--- src/rtl/tlul_burst_reader_pkg.sv ---
// Shared types and constants for the TL-UL burst reader and its reorder buffer.
package tlul_burst_reader_pkg;

  typedef enum logic [1:0] {
    StIdle  = 2'd0,
    StRun   = 2'd1,
    StDrain = 2'd2,
    StDone  = 2'd3
  } state_e;

  typedef enum logic [1:0] {
    SlotFree    = 2'd0,
    SlotPending = 2'd1,
    SlotFilled  = 2'd2
  } slot_e;

  localparam logic [2:0] OpGet           = 3'd4;
  localparam logic [2:0] OpAccessAckData = 3'd1;
  localparam logic [1:0] WordSize        = 2'd2;

endpackage

--- src/rtl/tlul_pkg.sv ---
// Minimal TL-UL type package: the host-to-device and device-to-host channel bundles
// shared by the main-memory responder and its initiators.
package tlul_pkg;

  localparam int TL_AW  = 32;
  localparam int TL_DW  = 32;
  localparam int TL_AIW = 8;
  localparam int TL_DIW = 1;
  localparam int TL_DBW = 4;
  localparam int TL_SZW = 2;

  typedef struct packed {
    logic [3:0] instr_type;
    logic [6:0] cmd_intg;
    logic [6:0] data_intg;
  } tl_a_user_t;

  typedef struct packed {
    logic [6:0] rsp_intg;
    logic [6:0] data_intg;
  } tl_d_user_t;

  localparam tl_a_user_t TL_A_USER_DEFAULT = '{
    instr_type: 4'h9,
    cmd_intg:   7'h00,
    data_intg:  7'h00
  };

  typedef struct packed {
    logic              a_valid;
    logic [2:0]        a_opcode;
    logic [2:0]        a_param;
    logic [TL_SZW-1:0] a_size;
    logic [TL_AIW-1:0] a_source;
    logic [TL_AW-1:0]  a_address;
    logic [TL_DBW-1:0] a_mask;
    logic [TL_DW-1:0]  a_data;
    tl_a_user_t        a_user;
    logic              d_ready;
  } tl_h2d_t;

  typedef struct packed {
    logic              d_valid;
    logic [2:0]        d_opcode;
    logic [2:0]        d_param;
    logic [TL_SZW-1:0] d_size;
    logic [TL_AIW-1:0] d_source;
    logic [TL_DIW-1:0] d_sink;
    logic [TL_DW-1:0]  d_data;
    tl_d_user_t        d_user;
    logic              d_error;
    logic              a_ready;
  } tl_d2h_t;

endpackage

--- src/rtl/tlul_reorder_slots.sv ---
// Circular reorder buffer: requests claim the tail slot, responses fill any slot by
// index, and the consumer drains strictly from the head so data leaves in issue order.
module tlul_reorder_slots
  import tlul_burst_reader_pkg::*;
#(
  parameter int Depth = 4,
  parameter int IdxW  = $clog2(Depth)
) (
  input  logic            clk_i,
  input  logic            rst_ni,
  input  logic            issue_i,
  input  logic            fill_i,
  input  logic [IdxW-1:0] fill_idx_i,
  input  logic [31:0]     fill_data_i,
  input  logic            pop_i,
  output logic [IdxW-1:0] tail_o,
  output logic            tail_free_o,
  output logic            fill_pending_o,
  output logic            head_valid_o,
  output logic [31:0]     head_data_o
);

  slot_e           state_q [Depth];
  slot_e           state_d [Depth];
  logic [31:0]     data_q  [Depth];
  logic [31:0]     data_d  [Depth];
  logic [IdxW-1:0] head_q, head_d;
  logic [IdxW-1:0] tail_q, tail_d;

  assign tail_o         = tail_q;
  assign tail_free_o    = (state_q[tail_q] == SlotFree);
  assign fill_pending_o = (state_q[fill_idx_i] == SlotPending);
  assign head_valid_o   = (state_q[head_q] == SlotFilled);
  assign head_data_o    = data_q[head_q];

  // Issue, fill and pop only ever target slots in distinct states, so they never collide.
  always_comb begin
    state_d = state_q;
    data_d  = data_q;
    head_d  = head_q;
    tail_d  = tail_q;
    if (issue_i) begin
      state_d[tail_q] = SlotPending;
      tail_d          = tail_q + IdxW'(1);
    end else begin
      tail_d = tail_q;
    end
    if (fill_i) begin
      state_d[fill_idx_i] = SlotFilled;
      data_d[fill_idx_i]  = fill_data_i;
    end else begin
      data_d = data_q;
    end
    if (pop_i) begin
      state_d[head_q] = SlotFree;
      head_d          = head_q + IdxW'(1);
    end else begin
      head_d = head_q;
    end
  end

  always_ff @(posedge clk_i or negedge rst_ni) begin
    if (!rst_ni) begin
      for (int i = 0; i < Depth; i++) begin
        state_q[i] <= SlotFree;
        data_q[i]  <= 32'h0000_0000;
      end
      head_q <= '0;
      tail_q <= '0;
    end else begin
      state_q <= state_d;
      data_q  <= data_d;
      head_q  <= head_d;
      tail_q  <= tail_d;
    end
  end

endmodule

--- src/rtl/tlul_burst_reader.sv ---
// TL-UL read engine: issues Get requests for a contiguous word block, keeps several in
// flight, and streams the responses back out in address order.
module tlul_burst_reader
  import tlul_pkg::*;
  import tlul_burst_reader_pkg::*;
#(
  parameter int MaxOutstanding = 4,
  parameter int CountWidth     = 16
) (
  input  logic                  clk_i,
  input  logic                  rst_ni,
  input  logic                  start_i,
  input  logic [31:0]           base_addr_i,
  input  logic [CountWidth-1:0] num_words_i,
  output logic                  busy_o,
  output logic                  done_o,
  output logic                  err_o,
  output logic [31:0]           data_o,
  output logic                  data_valid_o,
  input  logic                  data_ready_i,
  output tl_h2d_t               tl_o,
  input  tl_d2h_t               tl_i
);

  localparam int IdxW = $clog2(MaxOutstanding);

  state_e                state_q, state_d;
  logic [31:0]           addr_q, addr_d;
  logic [CountWidth-1:0] num_q, num_d;
  logic [CountWidth-1:0] issued_q, issued_d;
  logic [CountWidth-1:0] delivered_q, delivered_d;
  logic                  err_q, err_d;
  logic                  done_q, done_d;
  logic                  busy_q, busy_d;

  logic            a_valid, a_hs, pop;
  logic            src_ok, fill_pending, d_good, d_bad;
  logic [IdxW-1:0] tail;
  logic            tail_free;
  logic            unused_tl_fields;

  assign unused_tl_fields = ^{tl_i.d_param, tl_i.d_size, tl_i.d_sink, tl_i.d_user,
                              base_addr_i[1:0]};

  assign a_valid = (state_q == StRun) && tail_free;
  assign a_hs    = a_valid && tl_i.a_ready;
  assign pop     = data_valid_o && data_ready_i;

  // Sources beyond the slot range can never match an outstanding request.
  assign src_ok = ({{(32-TL_AIW){1'b0}}, tl_i.d_source} < 32'(MaxOutstanding));
  assign d_good = tl_i.d_valid && src_ok && fill_pending && (tl_i.d_opcode == OpAccessAckData);
  assign d_bad  = tl_i.d_valid && (!d_good || tl_i.d_error);

  tlul_reorder_slots #(
    .Depth (MaxOutstanding),
    .IdxW  (IdxW)
  ) u_slots (
    .clk_i          (clk_i),
    .rst_ni         (rst_ni),
    .issue_i        (a_hs),
    .fill_i         (d_good),
    .fill_idx_i     (tl_i.d_source[IdxW-1:0]),
    .fill_data_i    (tl_i.d_data),
    .pop_i          (pop),
    .tail_o         (tail),
    .tail_free_o    (tail_free),
    .fill_pending_o (fill_pending),
    .head_valid_o   (data_valid_o),
    .head_data_o    (data_o)
  );

  // Command FSM and counters; done is raised directly on the last pop so it lands one cycle later.
  always_comb begin
    state_d     = state_q;
    addr_d      = addr_q;
    num_d       = num_q;
    issued_d    = issued_q;
    delivered_d = delivered_q;
    err_d       = err_q;
    done_d      = 1'b0;
    if (pop) begin
      delivered_d = delivered_q + CountWidth'(1);
    end else begin
      delivered_d = delivered_q;
    end
    case (state_q)
      StIdle: begin
        if (start_i) begin
          err_d       = 1'b0;
          addr_d      = {base_addr_i[31:2], 2'b00};
          num_d       = num_words_i;
          issued_d    = '0;
          delivered_d = '0;
          if (num_words_i != '0) begin
            state_d = StRun;
          end else begin
            state_d = StDone;
          end
        end else begin
          state_d = StIdle;
        end
      end
      StRun: begin
        if (a_hs) begin
          addr_d   = addr_q + 32'd4;
          issued_d = issued_q + CountWidth'(1);
          if ((issued_q + CountWidth'(1)) == num_q) begin
            state_d = StDrain;
          end else begin
            state_d = StRun;
          end
        end else begin
          state_d = StRun;
        end
      end
      StDrain: begin
        if (pop && ((delivered_q + CountWidth'(1)) == num_q)) begin
          state_d = StDone;
          done_d  = 1'b1;
        end else begin
          state_d = StDrain;
        end
      end
      StDone: begin
        state_d = StIdle;
        done_d  = !done_q;
      end
      default: begin
        state_d = StIdle;
      end
    endcase
    if (d_bad) begin
      err_d = 1'b1;
    end else begin
      err_d = err_d;
    end
  end

  assign busy_d = (state_d != StIdle) || done_d;

  // A-channel request fields are pure functions of registered state, so they hold while stalled.
  always_comb begin
    tl_o           = '0;
    tl_o.a_valid   = a_valid;
    tl_o.a_opcode  = OpGet;
    tl_o.a_param   = 3'd0;
    tl_o.a_size    = WordSize;
    tl_o.a_source  = TL_AIW'(tail);
    tl_o.a_address = addr_q;
    tl_o.a_mask    = 4'hF;
    tl_o.a_data    = 32'h0000_0000;
    tl_o.a_user    = TL_A_USER_DEFAULT;
    tl_o.d_ready   = 1'b1;
  end

  always_ff @(posedge clk_i or negedge rst_ni) begin
    if (!rst_ni) begin
      state_q     <= StIdle;
      addr_q      <= 32'h0000_0000;
      num_q       <= '0;
      issued_q    <= '0;
      delivered_q <= '0;
      err_q       <= 1'b0;
      done_q      <= 1'b0;
      busy_q      <= 1'b0;
    end else begin
      state_q     <= state_d;
      addr_q      <= addr_d;
      num_q       <= num_d;
      issued_q    <= issued_d;
      delivered_q <= delivered_d;
      err_q       <= err_d;
      done_q      <= done_d;
      busy_q      <= busy_d;
    end
  end

  assign busy_o = busy_q;
  assign done_o = done_q;
  assign err_o  = err_q;

endmodule

--- config.mk ---
export PLATFORM = asap7
export DESIGN_NAME = tlul_burst_reader
export DESIGN_NICKNAME = d
export VERILOG_FILES = /design/src/rtl/tlul_burst_reader_pkg.sv /design/src/rtl/tlul_pkg.sv /design/src/rtl/tlul_reorder_slots.sv /design/src/rtl/tlul_burst_reader.sv
export SDC_FILE = /design/constraint.sdc
export NUM_CORES = 1
export LEC_CHECK = 0
export ABC_CLOCK_PERIOD_IN_PS = 360
export BUFFER_PORTS_ARGS = -buffer_cell BUFx2_ASAP7_75t_R
export CORE_MARGIN = 1.5
export CORE_UTILIZATION = 33
export CORNER = BC
export DETAILED_ROUTE_END_ITERATION = 6
export HOLD_SLACK_MARGIN = 6.0
export MAX_ROUTING_LAYER = M5
export PLACE_DENSITY = 0.59
export SYNTH_ARGS = -nofsm -noshare
export SYNTH_HDL_FRONTEND = slang
export SYNTH_SLANG_ARGS = --single-unit
--- constraint.sdc ---
# times in ps, capacitances in fF
create_clock -name clk_i -period 360 [get_ports clk_i]
set_input_delay 108 -clock clk_i [delete_from_list [all_inputs] [get_ports clk_i]]
set_output_delay 108 -clock clk_i [all_outputs]
set_load 5 [all_outputs]
==> impl_metrics.env, run 1 <==
export IMPL_post_route_min_period_ps=368.8
export IMPL_slew_headroom_pct=45.28
export IMPL_first_global_vias=12540
export IMPL_synth_area_per_cell_sq_um=0.1385
export IMPL_whs_ps=43.02
export IMPL_synth_top_area_share_pct=44.29
export IMPL_path_clk_slew_ps=14
export IMPL_final_core_util_pct=38.56
export IMPL_grt_first_pass_wirelength_microns=6861
export IMPL_overflow=0
export IMPL_clock_sinks=223
export IMPL_worstSkewPairLatency_ps=64
export IMPL_fp_dieArea_sq_um=731.7
export IMPL_synth_cell_types=44
export IMPL_vias=13570
export IMPL_wire_per_inst_microns=2.343
export IMPL_critPathMaxStageDelay_ps=51
export IMPL_crit_required_ps=252
export IMPL_hp_class="flop to flop"
export IMPL_ys_seq_elements=223
export IMPL_vias_per_cell=7.057
export IMPL_drt_first_pass_iters=4
export IMPL_dp_hpwl_microns=3256
export IMPL_yosysWarnings=1
export IMPL_ant_nets=0
export IMPL_synth_area_leaders="DFFASRHQNx1 (44%), OA21x2 (7.2%), NAND2x1 (6.7%)"
export IMPL_setup_viol=9
export IMPL_netlist_area_sq_um=190.9
export IMPL_synth_main_ff_cell="DFFASRHQNx1"
export IMPL_initial_core_util_pct=33.43
export IMPL_port_buffers=164
export IMPL_fin_tns_setup_ps=-38.47
export IMPL_async_reset_ff_share_pct=100.0
export IMPL_core_area_sq_um=571.0
export IMPL_crit_chain="BUFx10 -> OA211x2 -> AO21x1 -> BUFx2"
export IMPL_p_leak_nw=123.2
export IMPL_drcViolationCount=0
export IMPL_dieWidth_microns=27.05
export IMPL_crit_slowest_cell="DFFASRHQNx1"
export IMPL_cts_htree_levels=1
export IMPL_area_growth_syn_to_layout_pct=15.35
export IMPL_max_freq_mhz=2712
export IMPL_path_buf_inv=2
export IMPL_period_share_pct=102.4
export IMPL_finalNetCount=1857
export IMPL_ys_seq_area_share_pct=44.29
export IMPL_pre_cts_ws_ps=18.62
export IMPL_worstMarginPinSlew_ps=175.1
export IMPL_fin_cells=1923
export IMPL_fin_ws_ps=-8.787
export IMPL_cp_end_kind="primary output"
export IMPL_status="complete, but fails checks"
export IMPL_dp_cells=1897
export IMPL_diodes=0
export IMPL_cts_tree="built"
export IMPL_wl_microns=4505
export IMPL_drive_gt1_share_pct=33.31
export IMPL_ir_drop_mv=7.237
export IMPL_grt_usage_pct=9.364
export IMPL_crit_family="compound AO/OA/AOI/OAI gates"
export IMPL_startpoint_type="flop"
export IMPL_die_h_microns=27.05
export IMPL_io_pins=258
export IMPL_cts_inserted_buffers=15
export IMPL_root_buffer="BUFx8"
export IMPL_path_class="flop to primary output"
export IMPL_skew_ps=5.051
export IMPL_max_cap_violations=0
export IMPL_postSynthCellCount=1378
export IMPL_cp_arrival_ps=261
export IMPL_slew_viol_final=0
export IMPL_drt_initial_drc_count=254
export IMPL_routabilityCongestion=0.6133
export IMPL_power_density_nw_per_um2=19170
export IMPL_critPathMaxFanout=64
export IMPL_rows=88
export IMPL_clockBufferDepth=3
export IMPL_grt_start_max_net_pins=69
export IMPL_synth_top_area_cell="DFFASRHQNx1"
export IMPL_violations="setup timing"
export IMPL_finalHoldViolCount=0
[synthesized netlist by cell type (4+ instances only)]
cell,number
OR5x1,8
OA211x2,42
XNOR2x2,28
AND3x1,34
OR4x1,21
OR3x1,51
AO32x1,8
XOR2x2,10
AND4x1,5
AOI21x1,13
OAI21x1,74
NOR2x1,20
OA21x2,135
BUFx2,150
AOI22x1,11
OR3x4,7
OR2x2,47
AND5x1,4
AND2x2,58
INVx1,110
NAND2x1,147
OA22x2,4
AO21x1,132
DFFASRHQNx1,223
[flip-flops by register name (all words and copies together) (netlist names)]
register	cells
u_slots.data_q	128
addr_q	30
u_slots.state_q	8
num_q	16
state_q	2
issued_q	16
err_o	1
done_o	1
delivered_q	16
u_slots.head_q	2
busy_o	1
u_slots.tail_o	2
[what timing repair did]
item                                   4_1_cts  5_1_grt
pin swaps                                    0        1
endpoints found under the hold margin        0        0
setup endpoints to repair                   17       20
resized for setup                            1        4
setup buffers                                0        1
hold buffers                                 0        0
[cell families after synthesis]
kind of cell | after synthesis | synth area share, %
compound gates | 434 | 23.96
xor+xnor | 40 | 3.376
buf+inv | 267 | 8.677
flops | 223 | 44.29
other cells | 2 | 0.04583
simple gates | 412 | 19.65
[cell type report]
class | count | area, sq um
inverters | 110 | 4.841
fillers | 2747 | 350.8
flip-flops and latches | 223 | 84.53
multi-input cells | 886 | 89.86
clock inverters | 6 | 1.108
well taps | 176 | 5.132
repair buffers | 209 | 16.91
tie cells | 294 | 12.86
clock buffers | 19 | 4.928
[stage by stage]
step / instance area (sq um) / power [mW]
after floorplan: 203.7 / 3.037
after global placement: 213.9 / 3.470
after global routing: 220.2 / 4.378
final: 220.2 / 4.221
after CTS: 219.9 / 4.248
after detailed placement: 213.9 / 3.479
[path summary, 6_finish.rpt]
kind / from / to / slack (ps) / depth (start not counted)
min in group asynchronous: rst_ni / addr_q[31]$_DFFE_PN0P_ / 59 / 1
worst max-delay path: u_slots.head_q[1]$_DFFE_PN0P_ / data_o[12] / -9 / 4
max in group asynchronous: rst_ni / u_slots.data_q[100]$_DFFE_PN0P_ / 198 / 2
worst min register to register: u_slots.state_q[1]$_DFF_PN0_ / u_slots.state_q[1]$_DFF_PN0_ / 43 / 1
worst min-delay path: u_slots.state_q[1]$_DFF_PN0_ / u_slots.state_q[1]$_DFF_PN0_ / 43 / 1
worst max register to register: issued_q[0]$_DFFE_PN0P_ / busy_o$_DFF_PN0_ / 47 / 8
[power by group]
group	leakage, nW	internal, mW	switching, mW	total, mW
Combinational	91.3	1.00	1.21	2.21
Sequential	26.5	1.01	0.231	1.24
Clock	5.44	0.396	0.369	0.765
Total	123	2.41	1.81	4.22
[metal layers]
| metal | vias to the layer above | wire length, microns | global-route usage [%] | share of wire (%) |
|---|---|---|---|---|
| M7 | - | 0 | - | 0 |
| M6 | 0 | 0 | - | 0 |
| M5 | 0 | 197 | 1.860 | 4.4 |
| M4 | 155 | 386 | 1.856 | 8.6 |
| M3 | 726 | 2164 | 14.42 | 48 |
| M2 | 7675 | 1757 | 16.96 | 39 |
| M1 | 5015 | - | - | - |
[cells in the final DEF, fill, tap and decap left out, drive strengths merged]
cell       Yosys  routed
OA21         135     135
AOI21         13      13
INV          110     114
AOI22         11      11
AO32           8       8
NAND2        147     147
NOR3           1       1
OA211         42      42
NAND3          2       2
NOR2          20      20
AOI221         1       1
XOR2          10      10
CKINVDC        0       2
OR4           23      23
OAI21         74      74
AO22           3       3
AO21         133     133
AND3          34      34
OA222          1       1
OR2           49      49
OR5            8       8
OA33           1       1
OAI22          3       3
XNOR2         30      30
OR3           61      61
TIELO          1      62
AND2          58      58
OA22           4       4
AND4           5       5
AND5           4       4
DFFASRHQN    223     223
BUF          157     228
AOI211         2       2
TIEHI          1     232
AO221          3       3
No activity file was read; power rests on OpenSTA's default activity.
==> run 2, diff against run 1 <==
Settings changed: CORE_ASPECT_RATIO set to 0.8, SKIP_LAST_GASP set to 1.
==> run 2 against run 1 <==
Compared with the run above: the run now ends clean; largest cell class unchanged; combinational power hardly changed; cell count is 1.1% higher; design area is 0.13% lower; largest power group unchanged; sequential power hardly changed; non-clock buffer count is 3 higher; clock skew is 1.6 ps higher; clock power is 7.1% lower.
==> impl_metrics.env, run 2 (synthesis gave the netlist of run 1 again) <==
export IMPL_grt_start_max_net_pins=67
export IMPL_ant_nets=0
export IMPL_path_class="flop to primary output"
export IMPL_vias_per_cell=7.015
export IMPL_status="complete, no violations"
export IMPL_finalNetCount=1859
export IMPL_slew_headroom_pct=51.46
export IMPL_vias=13640
export IMPL_skew_ps=6.676
export IMPL_power_density_nw_per_um2=18990
export IMPL_setup_viol=0
export IMPL_dieWidth_microns=29.89
export IMPL_first_global_vias=12520
export IMPL_grt_usage_pct=9.430
export IMPL_clock_sinks=223
export IMPL_port_buffers=164
export IMPL_diodes=0
export IMPL_reg2reg_depth=8
export IMPL_top_register="u_slots.data_q"
export IMPL_final_cell_mix="TIEHIx1 (232), DFFASRHQNx1 (223), BUFx2 (163)"
export IMPL_regArea_sq_um=84.53
export IMPL_area_growth_syn_to_layout_pct=15.19
export IMPL_rows=79
export IMPL_post_route_min_period_ps=350.4
export IMPL_clockBufferDepth=3
export IMPL_initial_core_util_pct=33.34
export IMPL_p_leak_nw=122.3
export IMPL_routabilityCongestion=0.6188
export IMPL_overflow=0
export IMPL_path_clk_slew_ps=19
export IMPL_wire_per_inst_microns=2.334
export IMPL_largest_reg_flops=128
export IMPL_worstSkewPairLatency_ps=66
export IMPL_fin_tns_setup_ps=0
export IMPL_slew_viol_final=0
export IMPL_cp_end_kind="primary output"
export IMPL_startpoint_type="flop"
export IMPL_final_common_cell="TIEHIx1"
export IMPL_max_freq_mhz=2854
export IMPL_total_power_mw=4.175
export IMPL_num_fill_cells=2895
export IMPL_die_h_microns=24.51
export IMPL_rsz0062_at_grt="no"
export IMPL_whs_path_depth=1
export IMPL_cp_arrival_ps=242
export IMPL_dp_hpwl_microns=3230
export IMPL_cts_tree="built"
export IMPL_drcViolationCount=0
export IMPL_worstMarginPinSlew_ps=155.3
export IMPL_core_area_sq_um=572.5
export IMPL_fp_dieArea_sq_um=732.6
export IMPL_drive_gt1_share_pct=33.22
export IMPL_cts_htree_levels=1
export IMPL_ir_drop_mv=7.787
export IMPL_drt_first_pass_iters=4
export IMPL_io_pins=258
export IMPL_cts_inserted_buffers=14
export IMPL_wl_microns=4537
export IMPL_root_buffer="BUFx8"
export IMPL_crit_required_ps=252
export IMPL_critPathMaxFanout=27
export IMPL_period_share_pct=97.34
export IMPL_max_cap_violations=0
export IMPL_drt_initial_drc_count=301
export IMPL_hp_class="flop to flop"
export IMPL_grt_first_pass_wirelength_microns=6994
export IMPL_finalHoldViolCount=0
export IMPL_multiInputGateArea_sq_um=89.75
export IMPL_reg_top3="u_slots.data_q (128), addr_q (30)"
## run 2: cell types whose count changed in the layout (fill, tap and decap cells not counted)
cell	previous run	this run
NAND2x1	145	147
INVx4	1	0
INVx8	1	0
CKINVDCx5p33	1	0
INVx3	1	2
BUFx12	1	0
BUFx2	165	163
AND4x2	0	1
BUFx6f	15	14
INVx5	1	3
CKINVDCx11	1	0
NAND2x2	2	0
AND4x1	5	4
BUFx3	29	33
## run 2: report_power, final
group	internal, mW	switching [mW]	leakage [nW]
registers	1.01	0.225	26.5
logic	1.01	1.21	90.9
clock network	0.363	0.348	4.87
## run 2: per-stage QoR
stage / hold WS [ps] / setup WS (ps) / area, sq um / instances / util, %
3_3_place_gp: 43.24 / 5.402 / 214.6 / 1921 / 37.49
5_1_grt: 45.14 / 0.1245 / 219.9 / 1944 / 38.41
2_1_floorplan: 40.70 / 36.08 / 203.7 / 1670 / -
6_report: 43.64 / 9.588 / 219.9 / 1944 / 38.41
3_5_place_dp: 43.71 / 6.307 / 214.6 / 1921 / 37.49
4_1_cts: 43.95 / 6.753 / 219.8 / 1944 / 38.39
## run 2: final timing paths
| path | start | slack [ps] | to |
|---|---|---|---|
| hold reg to reg | addr_q[18]$_DFFE_PN0P_ | 44 | addr_q[18]$_DFFE_PN0P_ |
| setup reg to reg | issued_q[0]$_DFFE_PN0P_ | 41 | busy_o$_DFF_PN0_ |
| max in group asynchronous | rst_ni | 200 | addr_q[8]$_DFFE_PN0P_ |
| min in group asynchronous | rst_ni | 61 | u_slots.data_q[52]$_DFFE_PN0P_ |
| hold / removal | addr_q[18]$_DFFE_PN0P_ | 44 | addr_q[18]$_DFFE_PN0P_ |
| setup / recovery | u_slots.head_q[1]$_DFFE_PN0P_ | 10 | data_o[20] |
## run 2: final cells by class
type                            instances  area share (%)
Clock buffer                           16           2.069
Clock inverter                          5          0.2056
Inverter                              110           2.201
Multi-Input combinational cell        886           40.82
Sequential cell                       223           38.45
Tap cell                              198           2.626
Tie cell                              294           5.848
Timing Repair Buffer                  212           7.785
## run 2: routing by layer
layer	share of wire [%]	routed length [microns]	global-route usage, %
M6	0	0	-
M5	5.5	251	2.472
M2	42	1928	17.99
M4	6.8	310	1.649
M7	0	0	-
M3	45	2047	13.53
## run 2: critical path, stage by stage (launching register included)
cell	delay [ps]
DFFASRHQNx1	46
BUFx3	18
INVx2	10
BUFx10	21
OAI21x1	20
AO21x1	16
BUFx2	20
## run 2: timing repair
item / in CTS / in global routing
setup buffers: 2 / 0
gates resized for setup: 0 / 3
endpoints found under the setup margin: 24 / 14
pin swaps: 0 / 4
hold buffers: 0 / 0
